--- config.mk ---
export PLATFORM = ihp-sg13g2
export DESIGN_NAME = gradient_expect
export DESIGN_NICKNAME = d
export VERILOG_FILES = /design/src/rtl/gradient_pkg.sv /design/src/rtl/gradient_expect.sv
export SDC_FILE = /design/constraint.sdc
export NUM_CORES = 1
export LEC_CHECK = 0
export BUFFER_PORTS_ARGS = -buffer_cell sg13g2_buf_4
export CELL_PAD_IN_SITES_DETAIL_PLACEMENT = 0
export CELL_PAD_IN_SITES_GLOBAL_PLACEMENT = 1
export CORE_AREA = 18 18 81 84
export DETAILED_ROUTE_END_ITERATION = 8
export DIE_AREA = 0 0 99 102
export PLACE_DENSITY_LB_ADDON = 0.25
export SYNTH_ARGS = -nofsm -noshare
export SYNTH_HDL_FRONTEND = slang
export SYNTH_SLANG_ARGS = --single-unit
--- constraint.sdc ---
create_clock -name vclk -period 3.8
set_clock_uncertainty 0.05 [all_clocks]
set_input_delay 0.95 -clock vclk [all_inputs]
set_output_delay 0.95 -clock vclk [all_outputs]
set_load 0.02 [all_outputs]
--- src/rtl/gradient_pkg.sv ---
// Shared definitions for the gradient test-card checker: reference base
// colours, default raster size and the checker state encoding.
package gradient_pkg;

    localparam int DEFAULT_H_RES = 64;
    localparam int DEFAULT_V_RES = 256;

    localparam logic [7:0] BASE_RED   = 8'h00;
    localparam logic [7:0] BASE_GREEN = 8'h10;
    localparam logic [7:0] BASE_BLUE  = 8'h4C;

    typedef enum logic [1:0] {
        ST_IDLE   = 2'd0,
        ST_CHECK  = 2'd1,
        ST_REPORT = 2'd2
    } state_t;

    // One gradient channel: base colour plus a per-pixel offset, wrapping mod 256.
    function automatic logic [7:0] gradient_channel(input logic [7:0] base,
                                                    input logic [7:0] offset);
        return base + offset;
    endfunction

endpackage

--- src/rtl/gradient_expect.sv ---
// Reference colour generator: the pixel value the test card should carry at
// position (x, y). Purely combinational.
module gradient_expect
    import gradient_pkg::*;
(
    input  logic [5:0] x_i,
    input  logic [7:0] y_i,
    output logic [7:0] red_o,
    output logic [7:0] green_o,
    output logic [7:0] blue_o
);

    // Red ramps along both axes, green and blue only down the frame.
    always_comb begin
        red_o   = gradient_channel(BASE_RED, y_i + {2'b00, x_i});
        green_o = gradient_channel(BASE_GREEN, y_i);
        blue_o  = gradient_channel(BASE_BLUE, y_i);
    end

endmodule

== Yosys cells after proc, flatten, opt, wreduce, memory -nomap -nowiden ==
Index checks and enable logic that the tools add are counted.

* Bits in registers: 0
* Bits of input ports: 14
* Output and inout bits: 24
* Logic and storage cells: 3

* Add/subtract/negate cells: 3

{| class="wikitable"
|+ Operator list
! operator !! count
|-
| $add 5x8->8 const A || 1
|-
| $add 7x8->8 const A || 1
|-
| $add 8x6->8 || 1
|}

== Longest topological paths before layout ==
Gate-level depths: netlist of run 1.

* Word-level depth: 1
* Depth in mapped cells: 6
* Gate-level depth less buffers: 6

== Worst setup path before layout of run 1 ==
OpenSTA, ideal clock, no wires.

* Path kind: input -> output
* Start: in y_i[1]
* End: out red_o[7]
* Arrival: 1,710 ps
* Required time: 2,800 ps
* Path slack: 1,090 ps
* Cell stages on the path: 6
* Path buffers: 0
* Path through: a22oi_1 > o21ai_1 > a22oi_1 > nor4_2 > o21ai_1 > xnor2_1

* Cells in the longest elaborated chain, start to end: 1

{| class="wikitable"
|+ RTL lines
! what !! line !! source
|-
| start: declaration || gradient_expect.sv:7 || <nowiki>input logic [7:0] y_i,</nowiki>
|-
| $add 8x6->8 || gradient_expect.sv:15 || <nowiki>red_o = gradient_channel(BASE_RED, y_i + {2'b00, x_i});</nowiki>
|-
| end: declaration || gradient_expect.sv:8 || <nowiki>output logic [7:0] red_o,</nowiki>
|}

No other way between the ends.

== Worst setup path after layout of run 1 ==
Same ends and word-level chain as after synthesis.

==> out/qor_table.md, run 1 <==
| Result | Reported | Unit |
|---|---|---|
| Data arrival, critical path | 1920 | ps |
| Wire length of the first global-routing pass | 3070 | µm |
| Crit path buffers/inverters | 2 | - |
| Share of total power consumed by net switching | 47.8 | % |
| Critical path data required time | 2800 | ps |
| Well-Tap Cells | 0 | - |
| Share of the synthesized area in the top cell type | 33.3 | % |
| Delay-heaviest family, CP | compound AO/OA/AOI/OAI gates | - |
| GRT Residual Overflow | 0 | - |
| Post-detailed-placement cell area | 1100 | µm² |
| Wire length per cell | 22.4 | µm |
| Row count | 17 | - |
| Total routing usage reported by global routing | 2.67 | % |
| Seq. cell area | 0 | µm² |
| Half-perimeter wire length after detailed placement | 1820 | µm |
| Distinct cell type count of the synthesized netlist | 13 | - |
| Unrepaired setup endpoints after global routing | false | - |
| PostCTS Resize Cnt | 0 | - |
| Via count of the first global-routing pass | 510 | - |
| Group with the largest share of power | combinational logic | - |
| Combinational group share of total power | 99.8 | % |
| Stages on the worst setup path | 8 | - |
| Hold Violations, Final | 0 | - |
| Portion of total power attributed to sequential cells | 0 | % |
| # port buffers | 38 | - |
| Max Fclk | 342 | MHz |
| Min-Delay Path Class | primary input to output pin | - |
| Average vias per placed instance | 4.92 | - |
| Cell internal power dissipation | 0.0000434 | W |
| Status | finished clean | - |
| Origin of the worst min-delay path | y_i[0] | - |
| Initial Utilization | 15.2 | % |
| Net switching power | 0.0000399 | W |
| IO Pins | 38 | - |
| Maximum capacitance violations | 0 | - |
| Post-route DRC | 0 | - |
| Number of pins with negative max-slew slack in the final report | 0 | - |
| Combinational Power | 0.0000833 | W |
| Count of nets after finishing | 104 | - |
| Die footprint | 10100 | µm² |
| Time the final worst path needs with I/O delays and setup | 2920 | ps |
| Critical path launch point | y_i[1] | - |
| Number of antenna violations at the first check in global routing | 0 | - |
| Final critical-path share of the clock period | 76.9 | % |
| Worst Setup End Kind | output pin | - |
| Synth area leaders | sg13g2_xnor2_1 (33%), sg13g2_xor2_1 (14%), sg13g2_nor2_1 (13%), sg13g2_buf_1 (9.5%), sg13g2_o21ai_1 (7.4%) | - |
| Core region area | 4010 | µm² |
| DR vias | 433 | - |
| Number of routed nets with antenna violations | 0 | - |
| Minimum hold slack | 2000 | ps |
| Post-CTS Setup Inserts | 0 | - |
| Area added between synthesis and finish | 81.0 | % |
| Synth Instances | 58 | - |
| Delay of the slowest cell on the worst path | 190 | ps |
| Worst Setup Start Kind | primary input | - |
| Fraction of final layout cells with drive strength greater than 1 | 45.5 | % |
| Sequential power | 0 | W |
| Largest area contributor in the synthesized netlist | sg13g2_xnor2_1 | - |
| Classification of the worst setup path | primary input to output pin | - |
| Sequential fraction of the synthesis area | 0 | % |
| Length of the first detailed-routing pass in iterations | 4 | - |
| Final WL | 1970 | µm |
| Least-Margin Pin Slew | 166 | ps |
| Maximum number of pins on one net before global-route repair | 9 | - |
| Standby leakage power | 190 | nW |
| Synthesized area | 610 | µm² |
| Net count of the mapped netlist | 72 | - |
| Crit path to | red_o[7] | - |
| Last weighted congestion value of the routability-driven placer | 0.528 | - |
| Crit-path max FO | 5 | - |
| Peak ir drop on the vdd network | 0.685 | mV |
| P per Cell Area | 75.7 | nW/µm² |
| Number of max-fanout violations in the final report | 0 | - |
| Endpoints failing setup | 0 | - |
| Number of buffers inserted for hold repair after clock tree synthesis | 0 | - |
| CP cell instances | buf_4, a22oi_1, o21ai_1, a22oi_1, nor4_2, o21ai_1, xnor2_1, buf_4 | - |
| Syn_area_per_cell | 10.5 | µm² |
| Die height | 102 | µm |
| Sequential cells | 0 | - |
| Layout clock buffers | 0 | - |
| Overall power | 0.0000835 | W |
| Post-route cell area | 1100 | µm² |
| Max stage delay cell, worst path | sg13g2_nor4_2 | - |
| Most instantiated cells after synthesis | sg13g2_xnor2_1 (14), sg13g2_nor2_1 (11), sg13g2_buf_1 (8) | - |
| Initial drt markers | 12 | - |
| Summed negative setup slack over all endpoints | 0 | ps |
| Yosys warning total | 0 | - |
| Max-slew headroom at the worst pin | 93.4 | % |
| Antenna cells | 0 | - |
| Cell with the most instances after synthesis | sg13g2_xnor2_1 | - |
| Chip Width | 99 | µm |
## per-layer routing
metal / global-route usage (%) / vias up / wire length, µm / share of wire [%]
Metal4: 0 / 0 / 0 / 0
Metal5: 0 / - / 0 / 0
Metal1: - / 243 / - / -
Metal3: 5.35 / 0 / 1140 / 58
Metal2: 5.27 / 190 / 830 / 42
## power by group through the flow
| stage | logic (W) | clock network [W] | registers, W |
|---|---|---|---|
| after global routing | 0.0000900 | 0 | 0 |
| after detailed placement | 0.0000847 | 0 | 0 |
| after CTS | 0.0000850 | 0 | 0 |
| after global placement | 0.0000848 | 0 | 0 |
| after floorplan | 0.0000397 | 0 | 0 |
## placed cells by master (no fill, tap or decap)
cell type / n
sg13g2_nor2_1: 11
sg13g2_o21ai_1: 5
sg13g2_or2_1: 1
sg13g2_xor2_1: 6
sg13g2_or3_2: 1
sg13g2_inv_1: 2
sg13g2_nand3_1: 1
sg13g2_xnor2_1: 14
sg13g2_nor4_2: 1
sg13g2_and2_1: 1
sg13g2_buf_4: 38
sg13g2_a22oi_1: 3
sg13g2_nand2_1: 4
## worst min path at each step
stage                            end  cells after the start  slack (ps)
after floorplan            blue_o[2]                      1        1900
after global placement     blue_o[1]                      2        2000
after detailed placement  green_o[1]                      2        2000
after CTS                 green_o[1]                      2        2000
after global routing      green_o[0]                      2        2010
final                     green_o[0]                      2        2000
## stage by stage
| stage | cells | util (%) | setup slack [ps] |
|---|---|---|---|
| 2_1_floorplan | 58 | - | 1090 |
| 3_3_place_gp | 88 | 27.5 | 911 |
| 3_5_place_dp | 88 | 27.5 | 891 |
| 4_1_cts | 88 | 27.5 | 887 |
| 5_1_grt | 88 | 27.5 | 764 |
| 6_report | 88 | 27.5 | 878 |
## layout make-up
class                           count  area, µm²
Timing Repair Buffer               38        552
Fill cell                         283       2910
Inverter                            2       10.9
Multi-Input combinational cell     48        541
## kinds of logic after synthesis
kind of cell           count (synthesis)  share of synthesized area, %
AND/OR/NAND/NOR                       20                          28.3
AO/OA/AOI/OAI                          8                          12.8
XOR/XNOR                              20                          47.6
buffers and inverters                 10                          11.3
No activity file was read; power rests on OpenSTA's default activity.
==> run 2: changes to the inputs <==
==> constraint.sdc (replaced) <==
create_clock -name vclk -period 3.1
set_clock_uncertainty 0.05 [all_clocks]
set_input_delay 0.775 -clock vclk [all_inputs]
set_output_delay 0.775 -clock vclk [all_outputs]
set_load 0.02 [all_outputs]
==> run 2 against run 1 <==
Global-route usage decreased by 0.073 points. Worst hold slack worse by 350 ps. Via count fell by 0.92%. Die area is the same. Utilization stayed put. Sequential cell count is the same. Routed wire length grew 1.3%. First-iteration DRC count rose by 50%. Final cell count stayed put. Combinational power up 22%.
==> out/qor_table.md, run 2 (synthesis gave the netlist of run 1 again) <==
| Result | Reported | Unit | Delta |
|---|---|---|---|
| IO Pins | 38 | - | unchanged |
| Seq. cell area | 0 | µm² | unchanged |
| Layout clock buffers | 0 | - | unchanged |
| DR vias | 429 | - | -0.92% |
| GRT Residual Overflow | 0 | - | unchanged |
| Last weighted congestion value of the routability-driven placer | 0.528 | - | unchanged |
| Number of buffers inserted for hold repair after clock tree synthesis | 0 | - | unchanged |
| Standby leakage power | 189 | nW | -0.63% |
| Portion of total power attributed to sequential cells | 0 | % | unchanged |
| Via count of the first global-routing pass | 485 | - | -4.9% |
| Die height | 102 | µm | unchanged |
| Core region area | 4010 | µm² | unchanged |
| Maximum number of pins on one net before global-route repair | 9 | - | unchanged |
| Worst Setup Start Kind | primary input | - |  |
| Total routing usage reported by global routing | 2.60 | % | -0.073 points |
| Antenna cells | 0 | - | unchanged |
| Metal3 layer wire length in the routed design | 1160 | µm | +1.0% |
| Classification of the worst setup path | primary input to output pin | - |  |
| Post-CTS Setup Inserts | 0 | - | unchanged |
| Area added between synthesis and finish | 81.0 | % | unchanged |
| Initial Utilization | 15.2 | % | unchanged |
| Cell internal power dissipation | 0.0000531 | W | +23% |
| Summed negative setup slack over all endpoints | 0 | ps | unchanged |
| Routed wire length on Metal4 | 0 | µm | unchanged |
| Net switching power | 0.0000487 | W | +22% |
| P per Cell Area | 92.5 | nW/µm² | +22% |
| Wire length per cell | 22.7 | µm | +1.3% |
| Chip Width | 99 | µm | unchanged |
| Number of inserted filler cells in the final layout | 286 | - | +1.1% |
| Count of nets after finishing | 104 | - | unchanged |
| Wire length of the first global-routing pass | 2970 | µm | -3.3% |
| Sequential cells | 0 | - | unchanged |
| Number of pins with negative max-slew slack in the final report | 0 | - | unchanged |
| Unrepaired setup endpoints after global routing | false | - |  |
| Half-perimeter wire length after detailed placement | 1820 | µm | +0.37% |
| Combinational Power | 0.000102 | W | +22% |
| Least-Margin Pin Slew | 164 | ps | -2.00 ps |
| Well-Tap Cells | 0 | - | unchanged |
| Die footprint | 10100 | µm² | unchanged |
| Critical path data required time | 2270 | ps | -530 ps |
| Number of antenna violations at the first check in global routing | 0 | - | unchanged |
| Placed Cells incl. Taps | 88 | - | unchanged |
| Peak ir drop on the vdd network | 0.227 | mV | -67% |
| Length of the first detailed-routing pass in iterations | 2 | - | -2 |
| Group with the largest share of power | combinational logic | - |  |
| Worst Setup End Kind | output pin | - |  |
| Metal2 layer wirelength in the final routing | 842 | µm | +1.4% |
| PostCTS Resize Cnt | 0 | - | unchanged |
| Final WL | 2000 | µm | +1.3% |
| Final critical-path share of the clock period | 82.6 | % |  |
| Max Fclk | 391 | MHz |  |
| Max-slew headroom at the worst pin | 93.5 | % | about the same |
| Status | finished clean | - |  |
| Fraction of final layout cells with drive strength greater than 1 | 45.5 | % | unchanged |
| Initial drt markers | 18 | - | +6 |
| # port buffers | 38 | - | unchanged |
| Share of total power consumed by net switching | 47.7 | % | -0.079 points |
| Data arrival, critical path | 1730 | ps | -190 ps |
| Crit-path max FO | 5 | - | unchanged |
| Number of max-fanout violations in the final report | 0 | - | unchanged |
| Average vias per placed instance | 4.88 | - | -0.92% |
| Hold Violations, Final | 0 | - | unchanged |
| Maximum capacitance violations | 0 | - | unchanged |
| Most used cells in the layout excluding fill and tap cells | sg13g2_buf_4 (38), sg13g2_xnor2_1 (14), sg13g2_nor2_1 (11) | - |  |
| Time the final worst path needs with I/O delays and setup | 2560 | ps |  |
| Row count | 17 | - | unchanged |
| Finished Layout Cells | 88 | - | unchanged |
| Sequential power | 0 | W |  |
| Most common cell after layout, fill and taps aside | sg13g2_buf_4 | - |  |
| Post-route DRC | 0 | - | unchanged |
| Min-Delay Path Class | primary input to output pin | - |  |
| Combinational group share of total power | 99.8 | % | about the same |
| Number of routed nets with antenna violations | 0 | - | unchanged |
| Endpoints failing setup | 0 | - | unchanged |
[run 2: cell counts in the layout (fill, tap and decap cells not counted)]
Identical to the previous run, type by type.
[run 2: critical path: stages]
cell and delay, ps:
sg13g2_buf_4 80, sg13g2_a22oi_1 90, sg13g2_o21ai_1 140, sg13g2_a22oi_1 140, sg13g2_nor4_2 180, sg13g2_o21ai_1 120, sg13g2_xnor2_1 90, sg13g2_buf_4 120
[run 2: final timing paths]
path	startpoint	end	slack (ps)	cells past startpoint
max	y_i[1]	red_o[7]	540	8
min	y_i[1]	blue_o[1]	1650	2
[run 2: routing by layer]
metal   share of wire [%]  global-route usage, %  vias to the layer above
Metal1                  -                      -                      240
Metal3                 58                   5.05                        0
Metal4                  0                      0                        0
Metal5                  0                      0                        -
Metal2                 42                   5.31                      189
[run 2: power groups by stage]
stage	combinational, W	sequential [W]	clock [W]
4_1_cts	0.000104	0	0
2_1_floorplan	0.0000486	0	0
5_1_grt	0.000110	0	0
3_5_place_dp	0.000104	0	0
3_3_place_gp	0.000104	0	0
[run 2: per-stage QoR]
| stage | setup slack, ps | utilization [%] | total power [W] | hold WS, ps | instance area (µm²) |
|---|---|---|---|---|---|
| after floorplan | 740 | - | 0.0000486 | 1550 | 610 |
| after global placement | 561 | 27.5 | 0.000104 | 1650 | 1100 |
| after global routing | 431 | 27.5 | 0.000110 | 1660 | 1100 |
| after CTS | 542 | 27.5 | 0.000104 | 1650 | 1100 |
| final | 541 | 27.5 | 0.000102 | 1650 | 1100 |
| after detailed placement | 547 | 27.5 | 0.000104 | 1650 | 1100 |
[run 2: final cells by class]
type               count  area, µm²  area share, %
multi-input cells     48        541           49.0
inverters              2       10.9          0.987
repair buffers        38        552           50.0
==> run 3: changes to the inputs <==
--- a/config.mk
+++ b/config.mk
@@ -5,6 +5,7 @@
 export SDC_FILE = /design/constraint.sdc
 export NUM_CORES = 1
 export LEC_CHECK = 0
+export ABC_AREA = 1
 export BUFFER_PORTS_ARGS = -buffer_cell sg13g2_buf_4
 export CELL_PAD_IN_SITES_DETAIL_PLACEMENT = 0
 export CELL_PAD_IN_SITES_GLOBAL_PLACEMENT = 1
==> constraint.sdc (replaced) <==
create_clock -name vclk -period 2.65
set_clock_uncertainty 0.05 [all_clocks]
set_input_delay 0.6625 -clock vclk [all_inputs]
set_output_delay 0.6625 -clock vclk [all_outputs]
set_load 0.02 [all_outputs]
==> run 3 against run 2 <==
Utilization shrank 1.0 points. Final cell count is the same. Via count shrank 7.0%. First-iteration DRC count shrank 44%. Clock-buffer cell count is the same. Setup slack lost 200 ps. Critical path depth grew 3. Total power grew 10%. Global-route usage grew 0.13 points. Non-clock buffer count is the same. Largest cell class unchanged. Largest power group unchanged.
==> out/qor_table.md, run 3 <==
| Result | Reported | Unit | Delta |
|---|---|---|---|
| Antenna cells | 0 | - | unchanged |
| # port buffers | 38 | - | unchanged |
| Seq. cell area | 0 | µm² | unchanged |
| Share of the synthesized area in the top cell type | 22.6 | % | -11 points |
| Max Fclk | 433 | MHz |  |
| Initial Utilization | 14.4 | % | -0.81 points |
| Initial drt markers | 10 | - | -8 |
| Sequential fraction of the synthesis area | 0 | % | unchanged |
| Cell internal power dissipation | 0.0000580 | W | +9.2% |
| Hold Violations, Final | 0 | - | unchanged |
| Worst Setup End Kind | output pin | - |  |
| Min-Delay Path Class | primary input to output pin | - |  |
| Crit path to | red_o[6] | - |  |
| Maximum number of pins on one net before global-route repair | 8 | - | -1 |
| Delay of the slowest cell on the worst path | 140 | ps | -40 ps |
| Number of antenna violations at the first check in global routing | 0 | - | unchanged |
| Yosys warning total | 0 | - | unchanged |
| Number of pins with negative max-slew slack in the final report | 0 | - | unchanged |
| Post-route cell area | 1060 | µm² | -3.8% |
| Wire length of the first global-routing pass | 3140 | µm | +5.8% |
| Time the final worst path needs with I/O delays and setup | 2310 | ps |  |
| Delay-heaviest family, CP | simple AND/OR/NAND/NOR gates | - |  |
| Number of routed nets with antenna violations | 0 | - | unchanged |
| Combinational group share of total power | 99.8 | % | about the same |
| DR vias | 399 | - | -7.0% |
| Synth Instances | 57 | - | -1.7% |
| Xor and xnor area share after synthesis | 37.7 | % | -9.9 points |
| Area added between synthesis and finish | 84.0 | % |  |
| Most instantiated cells after synthesis | sg13g2_nand2_1 (9), sg13g2_xor2_1 (9), sg13g2_buf_1 (6), sg13g2_nand2_2 (6), sg13g2_xnor2_1 (6) | - |  |
| Core region area | 4010 | µm² | unchanged |
| Distinct cell type count of the synthesized netlist | 13 | - | unchanged |
| Post-CTS Setup Inserts | 0 | - | unchanged |
| PostCTS Resize Cnt | 0 | - | unchanged |
| Data arrival, critical path | 1600 | ps | -130 ps |
| Half-perimeter wire length after detailed placement | 1760 | µm | -3.4% |
| Post-detailed-placement cell area | 1060 | µm² | -3.8% |
| Largest area contributor in the synthesized netlist | sg13g2_xor2_1 | - |  |
| Final critical-path share of the clock period | 87.2 | % |  |
| Post-route DRC | 0 | - | unchanged |
| Via count of the first global-routing pass | 466 | - | -3.9% |
| Unrepaired setup endpoints after global routing | false | - |  |
| Row count | 17 | - | unchanged |
| Stages on the worst setup path | 11 | - | +3 |
| Portion of total power attributed to sequential cells | 0 | % | unchanged |
| Net count of the mapped netlist | 71 | - | -1.4% |
| Area share of and/or/nand/nor cells after synthesis | 39.0 | % | +11 points |
| Crit path buffers/inverters | 2 | - | unchanged |
| Max-slew headroom at the worst pin | 94.3 | % | +0.83 points |
| Wire length per cell | 21.3 | µm | -6.3% |
| Number of max-fanout violations in the final report | 0 | - | unchanged |
| GRT Residual Overflow | 0 | - | unchanged |
| Final WL | 1870 | µm | -6.3% |
| Peak ir drop on the vdd network | 0.561 | mV | +150% |
| Dominant combinational cell family by area after synthesis | simple AND/OR/NAND/NOR gates | - |  |
| Classification of the worst setup path | primary input to output pin | - |  |
| Average vias per placed instance | 4.53 | - | -7.0% |
| Status | finished clean | - |  |
| Chip Width | 99 | µm | unchanged |
| Critical path launch point | y_i[0] | - |  |
| Fraction of final layout cells with drive strength greater than 1 | 50.0 | % | +4.5 points |
| Most common cell after layout, fill and taps aside | sg13g2_buf_4 | - |  |
| Group with the largest share of power | combinational logic | - |  |
| CP cell instances | buf_4, nand2_2, o21ai_1, nand2_1, nand2_2, nand2_2, nand3_1, nand3_1, nand2_2, xor2_1, buf_4 | - |  |
| Number of buffers inserted for hold repair after clock tree synthesis | 0 | - | unchanged |
| Dominant cell type by count on the critical path | sg13g2_nand2_2 | - |  |
| Count of nets after finishing | 104 | - | unchanged |
| Synth area leaders | sg13g2_xor2_1 (23%), sg13g2_xnor2_1 (15%), sg13g2_nand2_1 (11%), sg13g2_nand2_2 (11%), sg13g2_buf_1 (7.5%) | - |  |
| IO Pins | 38 | - | unchanged |
| Most used cells in the layout excluding fill and tap cells | sg13g2_buf_4 (38), sg13g2_nand2_1 (9), sg13g2_xor2_1 (9) | - |  |
| Die footprint | 10100 | µm² | unchanged |
| Endpoints failing setup | 0 | - | unchanged |
| Well-Tap Cells | 0 | - | unchanged |
| Max stage delay cell, worst path | sg13g2_o21ai_1 | - |  |
| Total routing usage reported by global routing | 2.72 | % | +0.13 points |
| Synthesized area | 577 | µm² | -5.4% |
| P per Cell Area | 106 | nW/µm² | +14% |
| Last weighted congestion value of the routability-driven placer | 0.527 | - | -0.30% |
| Share of total power consumed by net switching | 48.2 | % | +0.45 points |
| Die height | 102 | µm | unchanged |
| Critical path data required time | 1940 | ps | -330 ps |
| Standby leakage power | 192 | nW | +1.6% |
| Syn_area_per_cell | 10.1 | µm² | -3.7% |
| Least-Margin Pin Slew | 143 | ps | -20.9 ps |
| Summed negative setup slack over all endpoints | 0 | ps | unchanged |
| Layout clock buffers | 0 | - | unchanged |
| Post-synthesis mux area share | 0 | % | unchanged |
| Crit-path max FO | 4 | - | -1 |
| Worst Setup Start Kind | primary input | - |  |
| Length of the first detailed-routing pass in iterations | 4 | - | +2 |
| Maximum capacitance violations | 0 | - | unchanged |
| Net switching power | 0.0000542 | W | +11% |
| Combinational Power | 0.000112 | W | +9.8% |
| Synthesized-area fraction occupied by ao, oa, aoi and oai cells | 7.86 | % | -4.9 points |
| Sequential cells | 0 | - | unchanged |
| Sequential power | 0 | W |  |
-- run 3: area by class of cell --
class | instances | area, µm²
Fill cell | 293 | 2950
Timing Repair Buffer | 38 | 552
Multi-Input combinational cell | 46 | 488
Inverter | 4 | 21.8
-- run 3: cell families after synthesis --
group | Yosys count
and+or+nand+nor | 26
xor gates and xnor gates | 15
AOI/OAI and AO/OA | 5
buffers and inverters | 11
-- run 3: worst min-delay path by stage --
stage                      start    endpoint  cells after the start
after floorplan           y_i[2]   blue_o[2]                      1
after global placement    y_i[1]   blue_o[1]                      2
after detailed placement  y_i[1]  green_o[1]                      2
after CTS                 y_i[1]  green_o[1]                      2
after global routing      y_i[1]   blue_o[1]                      2
final                     y_i[1]   blue_o[1]                      2
-- run 3: metrics by stage --
stage / cells / utilization (%) / total power, W / setup slack, ps / hold WS (ps)
final: 88 / 26.5 / 0.000112 / 339 / 1420
after global routing: 88 / 26.5 / 0.000123 / 156 / 1430
after CTS: 88 / 26.5 / 0.000115 / 340 / 1420
after detailed placement: 88 / 26.5 / 0.000114 / 346 / 1420
after global placement: 88 / 26.5 / 0.000114 / 338 / 1420
after floorplan: 57 / - / 0.0000543 / 531 / 1330
-- run 3: metal layers --
layer	GRT usage, %	wire length (µm)	up-vias
Metal2	6.02	838	166
Metal1	-	-	233
Metal4	0	0	0
Metal5	0	0	-
Metal3	4.94	1040	0
-- run 3: power by group through the flow --
stage / Combinational (W) / Sequential, W / Clock, W
5_1_grt: 0.000123 / 0 / 0
3_3_place_gp: 0.000114 / 0 / 0
4_1_cts: 0.000115 / 0 / 0
3_5_place_dp: 0.000114 / 0 / 0
2_1_floorplan: 0.0000543 / 0 / 0
